`src/rtl/uart_serial_tx.sv`:
```
// 8N1 UART transmitter: ready/valid byte input buffered in a small FIFO,
// serialized LSB first on a registered, idle-high TX line.
module uart_serial_tx #(
    parameter int unsigned CLOCK_FREQ = 50_000_000,
    parameter int unsigned BAUD_RATE  = 115_200,
    parameter int unsigned FIFO_DEPTH = 4
) (
    input  logic       clk,
    input  logic       reset,
    input  logic [7:0] data_in,
    input  logic       data_in_valid,
    output logic       data_in_ready,
    output logic       serial_out,
    output logic       busy
);

    localparam int unsigned Cpb   = CLOCK_FREQ / BAUD_RATE;
    localparam int unsigned BaudW = (Cpb > 1) ? $clog2(Cpb) : 1;
    localparam int unsigned PtrW  = $clog2(FIFO_DEPTH);
    localparam int unsigned CntW  = PtrW + 1;

    localparam logic [BaudW-1:0] BaudLast = BaudW'(Cpb - 1);
    localparam logic [CntW-1:0]  CntFull  = CntW'(FIFO_DEPTH);

    typedef enum logic [1:0] {StIdle, StStart, StData, StStop} state_e;

    state_e            state_q, state_d;
    logic [BaudW-1:0]  baud_q, baud_d;
    logic [2:0]        bit_q, bit_d;
    logic [7:0]        shift_q, shift_d;
    logic [PtrW-1:0]   wr_ptr_q, wr_ptr_d;
    logic [PtrW-1:0]   rd_ptr_q, rd_ptr_d;
    logic [CntW-1:0]   cnt_q, cnt_d;
    logic              serial_q, serial_d;
    logic [7:0]        mem_q [FIFO_DEPTH];

    logic fifo_empty;
    logic push;
    logic pop;
    logic baud_end;

    assign fifo_empty = (cnt_q == '0);
    assign push       = data_in_valid && data_in_ready;
    assign baud_end   = (baud_q == BaudLast);

    // State register
    always_ff @(posedge clk) begin
        if (reset) begin
            state_q  <= StIdle;
            baud_q   <= '0;
            bit_q    <= '0;
            shift_q  <= '0;
            wr_ptr_q <= '0;
            rd_ptr_q <= '0;
            cnt_q    <= '0;
            serial_q <= 1'b1;
        end else begin
            state_q  <= state_d;
            baud_q   <= baud_d;
            bit_q    <= bit_d;
            shift_q  <= shift_d;
            wr_ptr_q <= wr_ptr_d;
            rd_ptr_q <= rd_ptr_d;
            cnt_q    <= cnt_d;
            serial_q <= serial_d;
        end
    end

    // FIFO storage needs no reset; occupancy is tracked by cnt_q.
    always_ff @(posedge clk) begin
        if (push) begin
            mem_q[wr_ptr_q] <= data_in;
        end
    end

    // Next-state logic
    always_comb begin
        state_d = state_q;
        baud_d  = baud_q;
        bit_d   = bit_q;
        shift_d = shift_q;
        pop     = 1'b0;

        unique case (state_q)
            StIdle: begin
                if (!fifo_empty) begin
                    pop     = 1'b1;
                    shift_d = mem_q[rd_ptr_q];
                    baud_d  = '0;
                    state_d = StStart;
                end
            end
            StStart: begin
                if (baud_end) begin
                    baud_d  = '0;
                    bit_d   = '0;
                    state_d = StData;
                end else begin
                    baud_d = baud_q + BaudW'(1);
                end
            end
            StData: begin
                if (baud_end) begin
                    baud_d  = '0;
                    shift_d = {1'b0, shift_q[7:1]};
                    if (bit_q == 3'd7) begin
                        state_d = StStop;
                    end else begin
                        bit_d = bit_q + 3'd1;
                    end
                end else begin
                    baud_d = baud_q + BaudW'(1);
                end
            end
            StStop: begin
                if (baud_end) begin
                    baud_d = '0;
                    // Back-to-back frames: pop straight into START, no idle bit.
                    if (!fifo_empty) begin
                        pop     = 1'b1;
                        shift_d = mem_q[rd_ptr_q];
                        state_d = StStart;
                    end else begin
                        state_d = StIdle;
                    end
                end else begin
                    baud_d = baud_q + BaudW'(1);
                end
            end
            default: state_d = StIdle;
        endcase

        wr_ptr_d = push ? wr_ptr_q + PtrW'(1) : wr_ptr_q;
        rd_ptr_d = pop  ? rd_ptr_q + PtrW'(1) : rd_ptr_q;
        unique case ({push, pop})
            2'b10:   cnt_d = cnt_q + CntW'(1);
            2'b01:   cnt_d = cnt_q - CntW'(1);
            default: cnt_d = cnt_q;
        endcase
    end

    // Outputs: line level is registered, so it trails the state by one cycle.
    always_comb begin
        unique case (state_q)
            StIdle:  serial_d = 1'b1;
            StStart: serial_d = 1'b0;
            StData:  serial_d = shift_q[0];
            StStop:  serial_d = 1'b1;
            default: serial_d = 1'b1;
        endcase
        serial_out    = serial_q;
        data_in_ready = (cnt_q != CntFull);
        busy          = (state_q != StIdle) || !fifo_empty;
    end

endmodule

```
`config.mk`:
```
export PLATFORM = ihp-sg13g2
export DESIGN_NAME = uart_serial_tx
export DESIGN_NICKNAME = d
export VERILOG_FILES = /design/src/rtl/uart_serial_tx.sv
export SDC_FILE = /design/constraint.sdc
export NUM_CORES = 1
export LEC_CHECK = 0
export ABC_AREA = 1
export BUFFER_PORTS_ARGS = -buffer_cell sg13g2_buf_2
export CAP_MARGIN = 20
export CORE_MARGIN = 25
export CORE_UTILIZATION = 54
export DETAILED_ROUTE_END_ITERATION = 10
export PLACE_DENSITY = 0.77
export SETUP_SLACK_MARGIN = 0.5
export SYNTH_ARGS = -nofsm -noshare
export SYNTH_HDL_FRONTEND = slang
export SYNTH_SLANG_ARGS = --single-unit
```
`constraint.sdc`:
```
create_clock -name clk -period 1.2 [get_ports clk]
set_clock_uncertainty 0.15 [all_clocks]
set_input_delay 0.18 -clock clk [delete_from_list [all_inputs] [get_ports clk]]
set_output_delay 0.18 -clock clk [all_outputs]
set_load 0.05 [all_outputs]
```
# After elaboration in Yosys (flattened, before gate mapping)

Memories as Yosys holds them, arrays and structs flattened. A register that Yosys moved wholly into a read port is not among the register bits.
Index checks and enable logic that the tools add are counted.

Add/sub/neg operators: 6
Equality and inequality tests: 14
Muxes and demuxes: 27
Reductions and logical operators: 14

Operator list:

| operator            | number |
|---|---|
| $mux 8              | 3 |
| $pmux 8 s3          | 1 |
| $mux 9              | 2 |
| $pmux 9 s2          | 1 |
| $mux 2              | 7 |
| $ne 2x2->1 const B  | 6 |
| $pmux 3 s2          | 2 |
| $add 9x1->9 const B | 1 |
| $eq 9x9->1 const B  | 1 |
| $mux 3              | 3 |
| $pmux 2 s4          | 1 |
| $add 3x1->3 const B | 2 |
| $eq 2x2->1 const B  | 3 |
| $reduce_bool 2->1   | 3 |
| $mux 1              | 5 |
| $reduce_and 5->1    | 1 |
| $add 2x1->2 const B | 2 |
| $eq 2x1->1 const B  | 2 |
| $reduce_and 4->1    | 1 |
| $eq 3x3->1 const B  | 1 |
| $logic_not 3->1     | 1 |
| $ne 3x3->1 const B  | 1 |
| $pmux 1 s3          | 1 |
| $reduce_and 3->1    | 1 |
| 9 further kinds     | 9 |

Register bits after elaboration: 30
RAM bits: 32
Bits of input ports: 11
Logic and storage cells: 70
Memories: 1

Memories:

| name  | words | bits a word | rd ports | clocked after memory_dff | wr ports | RTL line | source |
|---|---|---|---|---|---|---|---|
| mem_q | 4     | 8           | 1        | 1                        | 1        | 35       | `logic [7:0] mem_q [FIFO_DEPTH];` |

# Depth between registers and ports, before layout

Gate-level depths: netlist of the first run.

Depth after elaboration: 6
Depth in mapped cells: 9
Gate-level depth less buffers: 9

# Worst setup path after synthesis of the first run

Ideal clock, no wire load.

Kind: flip-flop to flip-flop
From: register cnt_q[0]
To: memory mem_q[0][6]
Data arrival time: 1.093 ns
Data required time: 0.922 ns
Setup slack: -0.170 ns
Cell stages (with the launch flop): 10
Period minus slack after synthesis: 1.370 ns
Path through: dfrbpq_1 > nor2_2 > nand2_1 > nand2_2 > inv_1 > nand3_1 > buf_2 > buf_2 > nand2_1 > o21ai_1

Longest elaborated chain between the ends: 4

RTL lines:

| element                      | RTL line | source |
|---|---|---|
| from (decl)                  | 33       | `logic [CntW-1:0] cnt_q, cnt_d;` |
| from (signal assigned)       | 64       | `cnt_q <= cnt_d;` |
| $ne 3x3->1                   | 152      | `data_in_ready = (cnt_q != CntFull);` |
| net data_in_ready            | 12       | `output logic data_in_ready,` |
| $logic_and 1x1->1            | 43       | `assign push = data_in_valid && data_in_ready;` |
| $mux 1                       | 71       | `if (push) begin` |
| $mux 1 (implied by the code) | 72       | `mem_q[wr_ptr_q] <= data_in;` |
| to (decl)                    | 35       |  |

The timed path passes the listed nets, and every way through them passes these cells.

# Worst setup path after layout of the first run

From: register baud_q[8]
To: register shift_q[3]

Longest elaborated chain between the ends: 3
Elaborated cells between the ends (all ways): 4

RTL lines:

| element                               | RTL line | source |
|---|---|---|
| from (decl)                           | 28       | `logic [BaudW-1:0] baud_q, baud_d;` |
| from (signal assigned)                | 59       | `baud_q <= baud_d;` |
| $eq 9x9->1 (*)                        | 44       | `assign baud_end = (baud_q == BaudLast);` |
| $ne 2x2->1 (no source line)           | --       |  |
| $reduce_and 3->1 (no source line) (*) | --       |  |
| to (signal assigned)                  | 61       | `shift_q <= shift_d;` |
| to (decl)                             | 30       | `logic [7:0] shift_q, shift_d;` |

Every way passes the cells marked *; elsewhere a longest branch is shown, timed or not.
A chain may end at the register's enable or synchronous reset.

==> impl_metrics.sql, run 1 <==
INSERT INTO impl_metrics (metric_group, metric, value, unit) VALUES
('timing', 'setup_tns', '-3.031', 'ns'),
('timing', 'report.final.slew_viol_count', '0', ''),
('detailed_routing', 'routed-wl-metal3', '4.416', 'mm'),
('timing', 'finalHoldViolCount', '32', ''),
('layout', 'most_common_cell_after_layout_fill_and_taps_aside', 'buf_1', ''),
('clock_tree', 'tritoncts_num_sinks', '64', ''),
('synth', 'synth_top_cell_by_area', 'dfrbpq_1', ''),
('clock_tree', 'clkSlewWorstSetupHoldPaths', '0.03', 'ns'),
('grt', 'grt_first_pass_wirelength', '17.88', 'mm'),
('synth', 'synth.distinct_cells', '26', ''),
('floorplanning', 'fp-row-count', '26', ''),
('setup_path', 'r2r-start', 'baud_q[8]', ''),
('setup_path', 'r2r_slack', '-0.14', 'ns'),
('floorplanning', 'initial_utilization', '56.90', '%'),
('clock_tree', 'clock_latency_reported_for_the_late_side_of_the_worst_skew_pair', '0.34', 'ns'),
('floorplanning', 'well_tap_count', '0', ''),
('detailed_routing', 'route.metal4.wl', '645', 'um'),
('setup_path', 'worstSetupPathType', 'reg2reg', ''),
('setup_path', 'crit_top_cell', 'o21ai_1', ''),
('layout', 'final_design_area_no_fill', '8087', 'sq um'),
('worst_hold_path', 'timing.hold.worst.start', 'data_in[5]', ''),
('timing', 'grt_setup_unrepaired', 'true', ''),
('worst_hold_path', 'timing.hold.worst.class', 'in2reg', ''),
('floorplanning', 'die_width', '152.9', 'um'),
('timing', 'tightest_slew', '0.2079', 'ns'),
('setup_path', 'worst-path-max-fanout', '7', ''),
('setup_path', 'cp_cell_sequence', 'inv_4, nor3_2, nand3_1, o21ai_1, buf_2, o21ai_1, a21oi_1', ''),
('layout', 'postLayoutCoreUtil', '80.48', '%'),
('floorplanning', 'floorplan.io_pins', '14', ''),
('layout', 'layout.cells.most_common_list', 'buf_1 (90), tiehi (64), o21ai_1 (57)', ''),
('run_status', 'status', 'finished with violations', ''),
('setup_path', 'worstPathRequired', '1.26', 'ns'),
('timing', 'finalSetupViolations', '51', ''),
('floorplanning', 'chip_height', '152.9', 'um'),
('synth', 'synth_top_area_share', '54.84', '%'),
('grt', 'grt_util_all_layers', '6.592', '%'),
('detailed_routing', 'wl_metal2', '6.688', 'mm'),
('clock_tree', 'max-clock-path-buffers', '2', ''),
('timing', 'post-route-worst-setup-slack', '-0.1365', 'ns'),
('synth', 'synth_cells', '364', ''),
('clock_tree', 'clock_root_buffer', 'buf_4', ''),
('floorplanning', 'core', '10050', 'sq um'),
('timing', 'fin_crit', '1.336', 'ns'),
('grt', 'grt.overflow.total', '0', ''),
('setup_path', 'endpoint_kind', 'register', ''),
('layout', 'areaGrowthSynthToFinish', '41.45', '%'),
('pwr', 'leak', '187.3', 'nW'),
('setup_path', 'crit_start', 'baud_q[8]', ''),
('detailed_routing', 'drc_marker_count_from_the_first_detailed_route_iteration', '270', ''),
('setup_path', 'number_of_buffers_and_inverters_on_the_critical_path', '2', ''),
('placed_design', 'place.gp.congestion', '0.4613', ''),
('placed_design', 'buffer_ports.inserted', '13', ''),
('detailed_routing', 'via_count', '3127', ''),
('placed_design', 'detailedPlacementHpwl', '6.990', 'mm'),
('pwr', 'worst_ir_drop_vdd', '0.008146', 'V'),
('detailed_routing', 'drtPass1Iterations', '4', ''),
('detailed_routing', 'drc', '0', ''),
('run_status', 'violations', 'negative hold slack, max-fanout violations, negative setup slack', ''),
('floorplanning', 'die-area', '23380', 'sq um'),
('detailed_routing', 'vias_per_cell', '5.457', ''),
('setup_path', 'capture_instance_of_the_worst_register_to_register_path', 'shift_q[3]', ''),
('pwr', 'power_density', '1111', 'nW/um^2'),
('clock_tree', 'cts_htree_levels', '4', ''),
('placed_design', 'dp_slack', '-0.03680', 'ns'),
('setup_path', 'cpPeakStageDelay', '0.23', 'ns'),
('timing', 'fanout_violations', '1', ''),
('grt', 'grt_start_max_net_pins', '17', ''),
('timing', 'worst_hold_slack', '-0.06976', 'ns'),
('layout', 'insertedDiodeCount', '0', ''),
('clock_tree', 'cts_tree', 'built', ''),
('layout', 'post_route_cells_drive_above_1_share', '26.53', '%');
worst min path at each step:
stage / cells after the start / to
final: 3 / mem_q[0][5]
after global routing: 3 / mem_q[3][0]
after CTS: 3 / mem_q[0][7]
after detailed placement: 2 / mem_q[0][5]
after global placement: 2 / mem_q[0][5]
after floorplan: 2 / mem_q[1][6]
synth_stat cells:
cell       n
dfrbpq_1  64
nand2_1   59
o21ai_1   57
a21oi_1   38
inv_1     38
nand2b_1  19
nand3_1   19
nor2_1    14
buf_2     10
nand2_2   10
nor3_1     9
nor2_2     4
buf_1      3
nand4_1    3
a21oi_2    2
a221oi_1   2
buf_4      2
nor3_2     2
xor2_1     2
a21o_1     1
and2_1     1
buf_16     1
nor2b_1    1
nor2b_2    1
tiehi      1
xnor2_1    1
final cells by class:
type / count / area (sq um) / share of cell area (%)
Clock buffer: 32 / 500.8 / 6.193
Timing Repair Buffer: 130 / 1361 / 16.83
Tie cell: 64 / 464.5 / 5.744
Multi-Input combinational cell: 245 / 2370 / 29.30
Sequential cell: 64 / 3157 / 39.04
Inverter: 38 / 234.1 / 2.894
cell families (layout without fill, tap and decap cells):
family	count (synthesis)	in the layout	share of synthesized area, %
flops	64	64	54.84
buf+inv	54	200	6.887
other cells	1	64	0.1269
simple gates	142	142	21.07
xor+xnor	3	3	0.7617
compound gates	100	100	16.31
per-stage QoR:
stage | power (mW) | instances
after floorplan | 5.743 | 427
after global placement | 6.048 | 466
after detailed placement | 6.147 | 466
after CTS | 8.547 | 550
after global routing | 9.418 | 573
final | 8.980 | 573
registers in the layout, summed over array words and instances (netlist names), named ones only:
| register | cells |
|---|---|
| mem_q | 32 |
| baud_q | 9 |
| shift_q | 8 |
| bit_q | 3 |
| cnt_q | 3 |
| rd_ptr_q | 2 |
| state_q | 2 |
| wr_ptr_q | 2 |
| serial_out | 1 |
report_power, final:
part | internal (mW) | switching (mW)
Clock | 1.14 | 0.637
Sequential | 3.94 | 0.309
Combinational | 1.42 | 1.53
Total | 6.50 | 2.48
per-layer routing:
metal   up-vias  share of wire (%)  global-route usage (%)
Metal3      130                 38                   8.773
Metal1     1594                  -                       -
Metal2     1403                 57                   18.54
Metal5        -                  0                       0
Metal4        0                5.5                  0.2310
worst reg2reg max path: stages (launching register included):
cell	delay, ns
dfrbpq_2	0.20
inv_4	0.03
nor3_2	0.07
nand3_1	0.19
o21ai_1	0.23
buf_2	0.17
o21ai_1	0.09
a21oi_1	0.07
what timing repair did:
action                     in CTS  in global routing
hold endpoints to repair       33                 33
setup buffers                  52                 23
pin swaps                      26                 20
setup endpoints to repair      67                 67
resized for setup              64                 29
No activity file was read; power rests on OpenSTA's default activity.
==> inputs of run 2 (changes only) <==
--- a/config.mk
+++ b/config.mk
@@ -12,4 +12,5 @@
 export CORE_UTILIZATION = 54
 export DETAILED_ROUTE_END_ITERATION = 10
+export GPL_TIMING_DRIVEN = 0
 export PLACE_DENSITY = 0.77
 export SETUP_SLACK_MARGIN = 0.5
==> constraint.sdc (replaced) <==
create_clock -name clk -period 1.2 [get_ports clk]
set_clock_uncertainty 0.15 [all_clocks]
set_input_delay 0.24 -clock clk [delete_from_list [all_inputs] [get_ports clk]]
set_output_delay 0.24 -clock clk [all_outputs]
set_load 0.05 [all_outputs]
==> run 2 against run 1 <==
The run still ends with negative hold slack, max-fanout violations, negative setup slack unresolved; sequential share of layout area fell by 1.4 points; non-clock buffer count down 17; sequential cell count unchanged; power rose by 5.2%; critical endpoint is now cnt_q[2].
==> impl_metrics.sql, run 2 (synthesis results as in run 1) <==
INSERT INTO impl_metrics (metric_group, metric, value, unit) VALUES
('clock_tree', 'cts_tree', 'built', ''),
('detailed_routing', 'antenna_violating_nets_post_route', '0', ''),
('setup_path', 'worst-path-max-fanout', '4', ''),
('floorplanning', 'well_tap_count', '0', ''),
('floorplanning', 'die_width', '152.9', 'um'),
('setup_path', 'r2r_slack', '-0.25', 'ns'),
('setup_path', 'critPathArrivalTime', '1.51', 'ns'),
('timing', 'slew-limit-headroom', '90.36', '%'),
('clock_tree', 'clock_root_buffer', 'buf_4', ''),
('layout', 'layout.filler_cells', '333', ''),
('layout', 'biggest_registers_after_layout', 'mem_q (32), baud_q (9), shift_q (8)', ''),
('pwr', 'leak', '187.3', 'nW'),
('timing', 'fin_crit', '1.446', 'ns'),
('floorplanning', 'initial_utilization', '56.90', '%'),
('grt', 'initial_antenna_violation_count', '0', ''),
('worst_hold_path', 'min_path_cells', '2', ''),
('floorplanning', 'floorplan.io_pins', '14', ''),
('timing', 'finalHoldViolCount', '19', ''),
('timing', 'setup_tns', '-5.979', 'ns'),
('timing', 'fanout_violations', '1', ''),
('detailed_routing', 'vias_per_cell', '5.737', ''),
('worst_hold_path', 'timing.hold.worst.class', 'in2reg', ''),
('setup_path', 'sort_of_element_at_the_start_of_the_critical_path', 'register', ''),
('setup_path', 'worstPathRequired', '1.26', 'ns'),
('detailed_routing', 'drc_marker_count_from_the_first_detailed_route_iteration', '278', ''),
('timing', 'grt_setup_unrepaired', 'true', ''),
('layout', 'postLayoutCoreUtil', '83.32', '%'),
('detailed_routing', 'routed_wire_length_per_instance', '24.35', 'um'),
('clock_tree', 'clkSlewWorstSetupHoldPaths', '0.03', 'ns'),
('layout', 'number_of_flip_flops_under_the_largest_register_name', '32', ''),
('worst_hold_path', 'hold-path-endpoint', 'bit_q[1]', ''),
('run_status', 'status', 'finished with violations', ''),
('placed_design', 'buffer_ports.inserted', '12', ''),
('timing', 'timing.final.crit_share', '120.5', '%'),
('layout', 'insertedDiodeCount', '0', ''),
('placed_design', 'place.gp.congestion', '0.4655', ''),
('setup_path', 'worst_r2r_path_depth', '12', ''),
('pwr', 'worst_ir_drop_vdd', '0.02246', 'V'),
('run_status', 'violations', 'negative hold slack, max-fanout violations, negative setup slack', ''),
('detailed_routing', 'drc', '0', ''),
('setup_path', 'endpoint_kind', 'register', ''),
('clock_tree', 'cts_htree_levels', '4', ''),
('grt', 'grt_first_pass_wirelength', '19.18', 'mm'),
('setup_path', 'r2r-start', 'cnt_q[1]', ''),
('grt', 'grt_start_max_net_pins', '17', ''),
('floorplanning', 'core', '10050', 'sq um'),
('clock_tree', 'clock_latency_reported_for_the_late_side_of_the_worst_skew_pair', '0.34', 'ns'),
('grt', 'grt_util_all_layers', '7.316', '%'),
('placed_design', 'dp_slack', '-0.4578', 'ns'),
('floorplanning', 'fp-row-count', '26', ''),
('detailed_routing', 'via_count', '3184', ''),
('worst_hold_path', 'timing.hold.worst.start', 'reset', ''),
('timing', 'report.final.slew_viol_count', '0', ''),
('floorplanning', 'die-area', '23380', 'sq um'),
('detailed_routing', 'routed_wirelength', '13.52', 'mm'),
('layout', 'design.final.nets', '554', ''),
('detailed_routing', 'drtPass1Iterations', '4', ''),
('pwr', 'power', '9.449', 'mW'),
('layout', 'register_containing_the_most_flip_flops_in_the_final_layout', 'mem_q', ''),
('layout', 'most_common_cell_after_layout_fill_and_taps_aside', 'buf_1', ''),
('layout', 'layout.cells.most_common_list', 'buf_1 (66), tiehi (64), o21ai_1 (57)', ''),
('grt', 'grt_pass1_vias', '3007', ''),
('grt', 'grt.overflow.total', '0', ''),
('timing', 'finalSetupViolations', '58', ''),
('floorplanning', 'chip_height', '152.9', 'um'),
('timing', 'post-route-worst-setup-slack', '-0.2464', 'ns'),
('timing', 'tightest_slew', '0.2416', 'ns'),
('timing', 'worst_hold_slack', '-0.1114', 'ns'),
('setup_path', 'capture_instance_of_the_worst_register_to_register_path', 'cnt_q[2]', ''),
('clock_tree', 'max-clock-path-buffers', '2', ''),
('timing', 'timing.fmax', '0.6914', 'GHz'),
('placed_design', 'detailedPlacementHpwl', '7.296', 'mm'),
('setup_path', 'worstSetupPathType', 'reg2reg', ''),
('run', 'drv_cap', '0', ''),
('layout', 'areaGrowthSynthToFinish', '46.43', '%'),
('clock_tree', 'tritoncts_num_sinks', '64', ''),
('clock_tree', 'total_clock_buffers_created_by_cts', '17', ''),
('layout', 'post_route_cells_drive_above_1_share', '30.09', '%'),
('pwr', 'power_density', '1129', 'nW/um^2');
run 2: changes by cell type in the layout (fill, tap and decap cells not counted), moves of 2 or more:
cell     before  now
buf_1        90   66
buf_2        33   22
buf_8        31   40
a21oi_1      33   26
a21oi_2       7   14
buf_16        2    7
buf_4         6    9
inv_2         6    3
inv_4         3    6
inv_1        29   27
inv_8         0    2
nor2_1        8    6
nor2_2       10   12
run 2: through the flow:
step / area [sq um] / instances
6_report: 8372 / 555
3_3_place_gp: 6465 / 439
4_1_cts: 8061 / 532
2_1_floorplan: 6356 / 427
5_1_grt: 8372 / 555
3_5_place_dp: 6566 / 453
run 2: routing by layer:
metal | track usage, % | wire, um
Metal2 | 20.13 | 7397
Metal5 | 0 | 24
Metal3 | 9.829 | 4928
Metal4 | 0.5775 | 1164
run 2: worst max-delay path: stages, from the launching register on:
cell and delay, ns:
dfrbpq_2 0.20, buf_2 0.08, nor2_2 0.09, nand2_2 0.09, nand2_2 0.05, buf_1 0.07, buf_1 0.07, buf_1 0.06
buf_2 0.07, nand4_1 0.15, nand3_1 0.09, nand2_1 0.07, nor2b_1 0.07
run 2: layout make-up:
| cell class | count | area, sq um | share of cell area [%] |
|---|---|---|---|
| tie cells | 64 | 464.5 | 5.548 |
| inverters | 38 | 270.3 | 3.229 |
| clock buffers | 31 | 493.5 | 5.895 |
| flip-flops and latches | 64 | 3155 | 37.69 |
| multi-input cells | 245 | 2411 | 28.80 |
| plain buffers | 16 | 317.5 | 3.793 |
| repair buffers | 97 | 1259 | 15.04 |
run 2: where the power goes:
| part | switching (mW) | internal [mW] |
|---|---|---|
| registers | 0.294 | 3.94 |
| logic | 1.73 | 1.70 |
| clock network | 0.652 | 1.14 |
| total | 2.68 | 6.77 |
run 2: worst max-delay path by stage:
stage / to / start / depth (start not counted)
floorplan: mem_q[0][6] / cnt_q[1] / 9
global placement: shift_q[3] / register / 8
detailed placement: shift_q[4] / register / 10
CTS: busy / cnt_q[1] / 3
global route: cnt_q[2] / cnt_q[1] / 12
finish: cnt_q[2] / cnt_q[1] / 12
run 2: timing repair:
action                     CTS  global route
setup endpoints to repair   67            67
gates cloned                 0             0
setup buffers               48            23
pin swaps                   31            30
hold endpoints to repair    30            15
gates resized for setup    103            27
==> inputs of run 3 (changes only) <==
Settings changed: CELL_PAD_IN_SITES_DETAIL_PLACEMENT set to 0, CELL_PAD_IN_SITES_GLOBAL_PLACEMENT set to 1, CORE_UTILIZATION 54 to 44, PLACE_DENSITY 0.77 to not set, PLACE_DENSITY_LB_ADDON set to 0.1.
==> run 3 against run 2 <==
The run still ends with negative hold slack, max-fanout violations, negative setup slack unresolved; fmax is 9.6% higher; die area is 15% higher; global-route usage is 1.3 points lower; highest routed layer is now Metal4.
==> impl_metrics.sql, run 3 (synthesis results as in run 1) <==
INSERT INTO impl_metrics (metric_group, metric, value, unit) VALUES
('run_status', 'status', 'finished with violations', ''),
('run_status', 'violations', 'negative hold slack, max-fanout violations, negative setup slack', ''),
('timing', 'fanout_violations', '1', ''),
('layout', 'biggest_registers_after_layout', 'mem_q (32), baud_q (9), shift_q (8)', ''),
('floorplanning', 'core', '12420', 'sq um'),
('pwr', 'leak', '318.2', 'nW'),
('pwr', 'power_density', '1080', 'nW/um^2'),
('floorplanning', 'die_width', '164.0', 'um'),
('detailed_routing', 'drc_marker_count_from_the_first_detailed_route_iteration', '182', ''),
('placed_design', 'place.gp.congestion', '0.4707', ''),
('worst_hold_path', 'min_path_cells', '2', ''),
('timing', 'timing.final.crit_share', '110.0', '%'),
('placed_design', 'detailedPlacementHpwl', '7.267', 'mm'),
('timing', 'timing.fmax', '0.7575', 'GHz'),
('worst_hold_path', 'timing.hold.worst.class', 'in2reg', ''),
('floorplanning', 'initial_utilization', '46.04', '%'),
('setup_path', 'critPathArrivalTime', '1.39', 'ns'),
('clock_tree', 'cts_htree_levels', '4', ''),
('floorplanning', 'floorplan.io_pins', '14', ''),
('placed_design', 'dp_slack', '-0.4458', 'ns'),
('grt', 'grt_util_all_layers', '6.042', '%'),
('detailed_routing', 'routed_wirelength', '11.42', 'mm'),
('pwr', 'worst_ir_drop_vdd', '0.01217', 'V'),
('timing', 'tightest_slew', '0.2390', 'ns'),
('placed_design', 'buffer_ports.inserted', '12', ''),
('grt', 'initial_antenna_violation_count', '0', ''),
('grt', 'grt.overflow.total', '0', ''),
('timing', 'post-route-worst-setup-slack', '-0.1202', 'ns'),
('detailed_routing', 'wl_metal2', '6.412', 'mm'),
('setup_path', 'worst_r2r_path_depth', '11', ''),
('timing', 'finalHoldViolCount', '11', ''),
('layout', 'insertedDiodeCount', '0', ''),
('timing', 'fin_crit', '1.320', 'ns'),
('layout', 'register_containing_the_most_flip_flops_in_the_final_layout', 'mem_q', ''),
('detailed_routing', 'drc', '0', ''),
('run', 'drv_cap', '0', ''),
('timing', 'report.final.slew_viol_count', '0', ''),
('setup_path', 'cpPeakStageDelay', '0.20', 'ns'),
('clock_tree', 'cts_tree', 'built', ''),
('grt', 'grt_start_max_net_pins', '17', ''),
('detailed_routing', 'route.metal4.wl', '300', 'um'),
('layout', 'number_of_flip_flops_under_the_largest_register_name', '32', ''),
('layout', 'design.final.nets', '555', ''),
('floorplanning', 'well_tap_count', '0', ''),
('floorplanning', 'chip_height', '164.0', 'um'),
('setup_path', 'master_of_the_slowest_instance_on_the_critical_path', 'dfrbpq_2', ''),
('timing', 'finalSetupViolations', '54', ''),
('detailed_routing', 'vias_per_cell', '5.303', ''),
('setup_path', 'worst-path-max-fanout', '4', ''),
('grt', 'grt_pass1_vias', '2958', ''),
('clock_tree', 'clock_latency_reported_for_the_late_side_of_the_worst_skew_pair', '0.33', 'ns'),
('detailed_routing', 'drtPass1Iterations', '4', ''),
('floorplanning', 'die-area', '26890', 'sq um'),
('clock_tree', 'clkSlewWorstSetupHoldPaths', '0.03', 'ns'),
('detailed_routing', 'routed-wl-metal3', '4.702', 'mm'),
('setup_path', 'endpoint_kind', 'register', ''),
('pwr', 'power', '9.051', 'mW'),
('layout', 'post_route_cells_drive_above_1_share', '29.98', '%'),
('detailed_routing', 'via_count', '2954', ''),
('layout', 'layout.cells.most_common_list', 'buf_1 (65), tiehi (64), o21ai_1 (57)', ''),
('floorplanning', 'fp-row-count', '29', ''),
('layout', 'areaGrowthSynthToFinish', '46.59', '%'),
('clock_tree', 'clock_root_buffer', 'buf_4', ''),
('setup_path', 'crit_top_cell', 'buf_1', ''),
('clock_tree', 'max-clock-path-buffers', '2', ''),
('timing', 'slew-limit-headroom', '90.47', '%'),
('timing', 'worst_hold_slack', '-0.1056', 'ns'),
('timing', 'grt_setup_unrepaired', 'true', ''),
('setup_path', 'worstSetupPathType', 'reg2reg', ''),
('setup_path', 'cp_cell_sequence', 'nor3_2, buf_2, buf_2, nand2_2, buf_1, buf_1, buf_1, buf_1, buf_1, nand4_1, o21ai_1', ''),
('layout', 'most_common_cell_after_layout_fill_and_taps_aside', 'buf_1', ''),
('detailed_routing', 'routed_wire_length_per_instance', '20.49', 'um'),
('grt', 'grt_first_pass_wirelength', '17.96', 'mm'),
('setup_path', 'worstPathRequired', '1.27', 'ns'),
('clock_tree', 'tritoncts_num_sinks', '64', ''),
('detailed_routing', 'antenna_violating_nets_post_route', '0', ''),
('setup_path', 'sort_of_element_at_the_start_of_the_critical_path', 'register', ''),
('clock_tree', 'total_clock_buffers_created_by_cts', '17', '');
## run 3: metrics by stage
step | area (sq um) | hold WS, ns | instances | utilization, % | setup TNS, ns
after floorplan | 6356 | 0.1147 | 427 | - | 0
after global placement | 6465 | 0.1250 | 439 | 52.06 | -1.164
after detailed placement | 6566 | 0.1295 | 453 | 52.88 | -8.150
after CTS | 8005 | -0.1188 | 534 | 64.47 | -0.9441
after global routing | 8381 | -0.1293 | 557 | 67.49 | -7.207
final | 8381 | -0.1056 | 557 | 67.49 | -2.998
## run 3: worst max-delay path: cells and delay by family, from the launching register on
| kind | cells | cell delay [ns] |
|---|---|---|
| and+or+nand+nor | 3 | 0.25 |
| DFF | 1 | 0.20 |
| AOI/OAI and AO/OA | 1 | 0.06 |
| buffers and inverters | 7 | 0.56 |
## run 3: routing by layer
metal	up-vias	part of all wire [%]	track usage, %
Metal5	-	0	0
Metal4	0	2.6	0
Metal3	61	41	8.827
Metal2	1328	56	16.19
Metal1	1565	-	-
## run 3: worst paths after layout
kind	slack [ns]	end	startpoint
max reg2reg	-0.12	state_q[0]	cnt_q[0]
min	-0.11	bit_q[1]	reset
max	-0.12	state_q[0]	cnt_q[0]
min reg2reg	0.14	mem_q[0][2]	mem_q[0][2]
## run 3: area by class of cell
| class | count | area [sq um] |
|---|---|---|
| Timing Repair Buffer | 98 | 1276 |
| Buffer | 16 | 346.6 |
| Multi-Input combinational cell | 245 | 2384 |
| Sequential cell | 64 | 3153 |
| Tie cell | 64 | 464.5 |
| Inverter | 38 | 255.8 |
| Clock buffer | 32 | 500.8 |
| Fill cell | 602 | 4037 |
## run 3: report_power, final
group          internal [mW]  total [mW]  switching [mW]
combinational           1.57        3.05            1.48
clock                   1.14        1.78           0.636
sequential              3.94        4.22           0.286
## run 3: what timing repair did
| action | 4_1_cts | 5_1_grt |
|---|---|---|
| pin swaps | 26 | 31 |
| resized for setup | 90 | 40 |
| hold endpoints to repair | 21 | 22 |
| endpoints found under the setup margin | 67 | 67 |
| setup buffers | 49 | 23 |
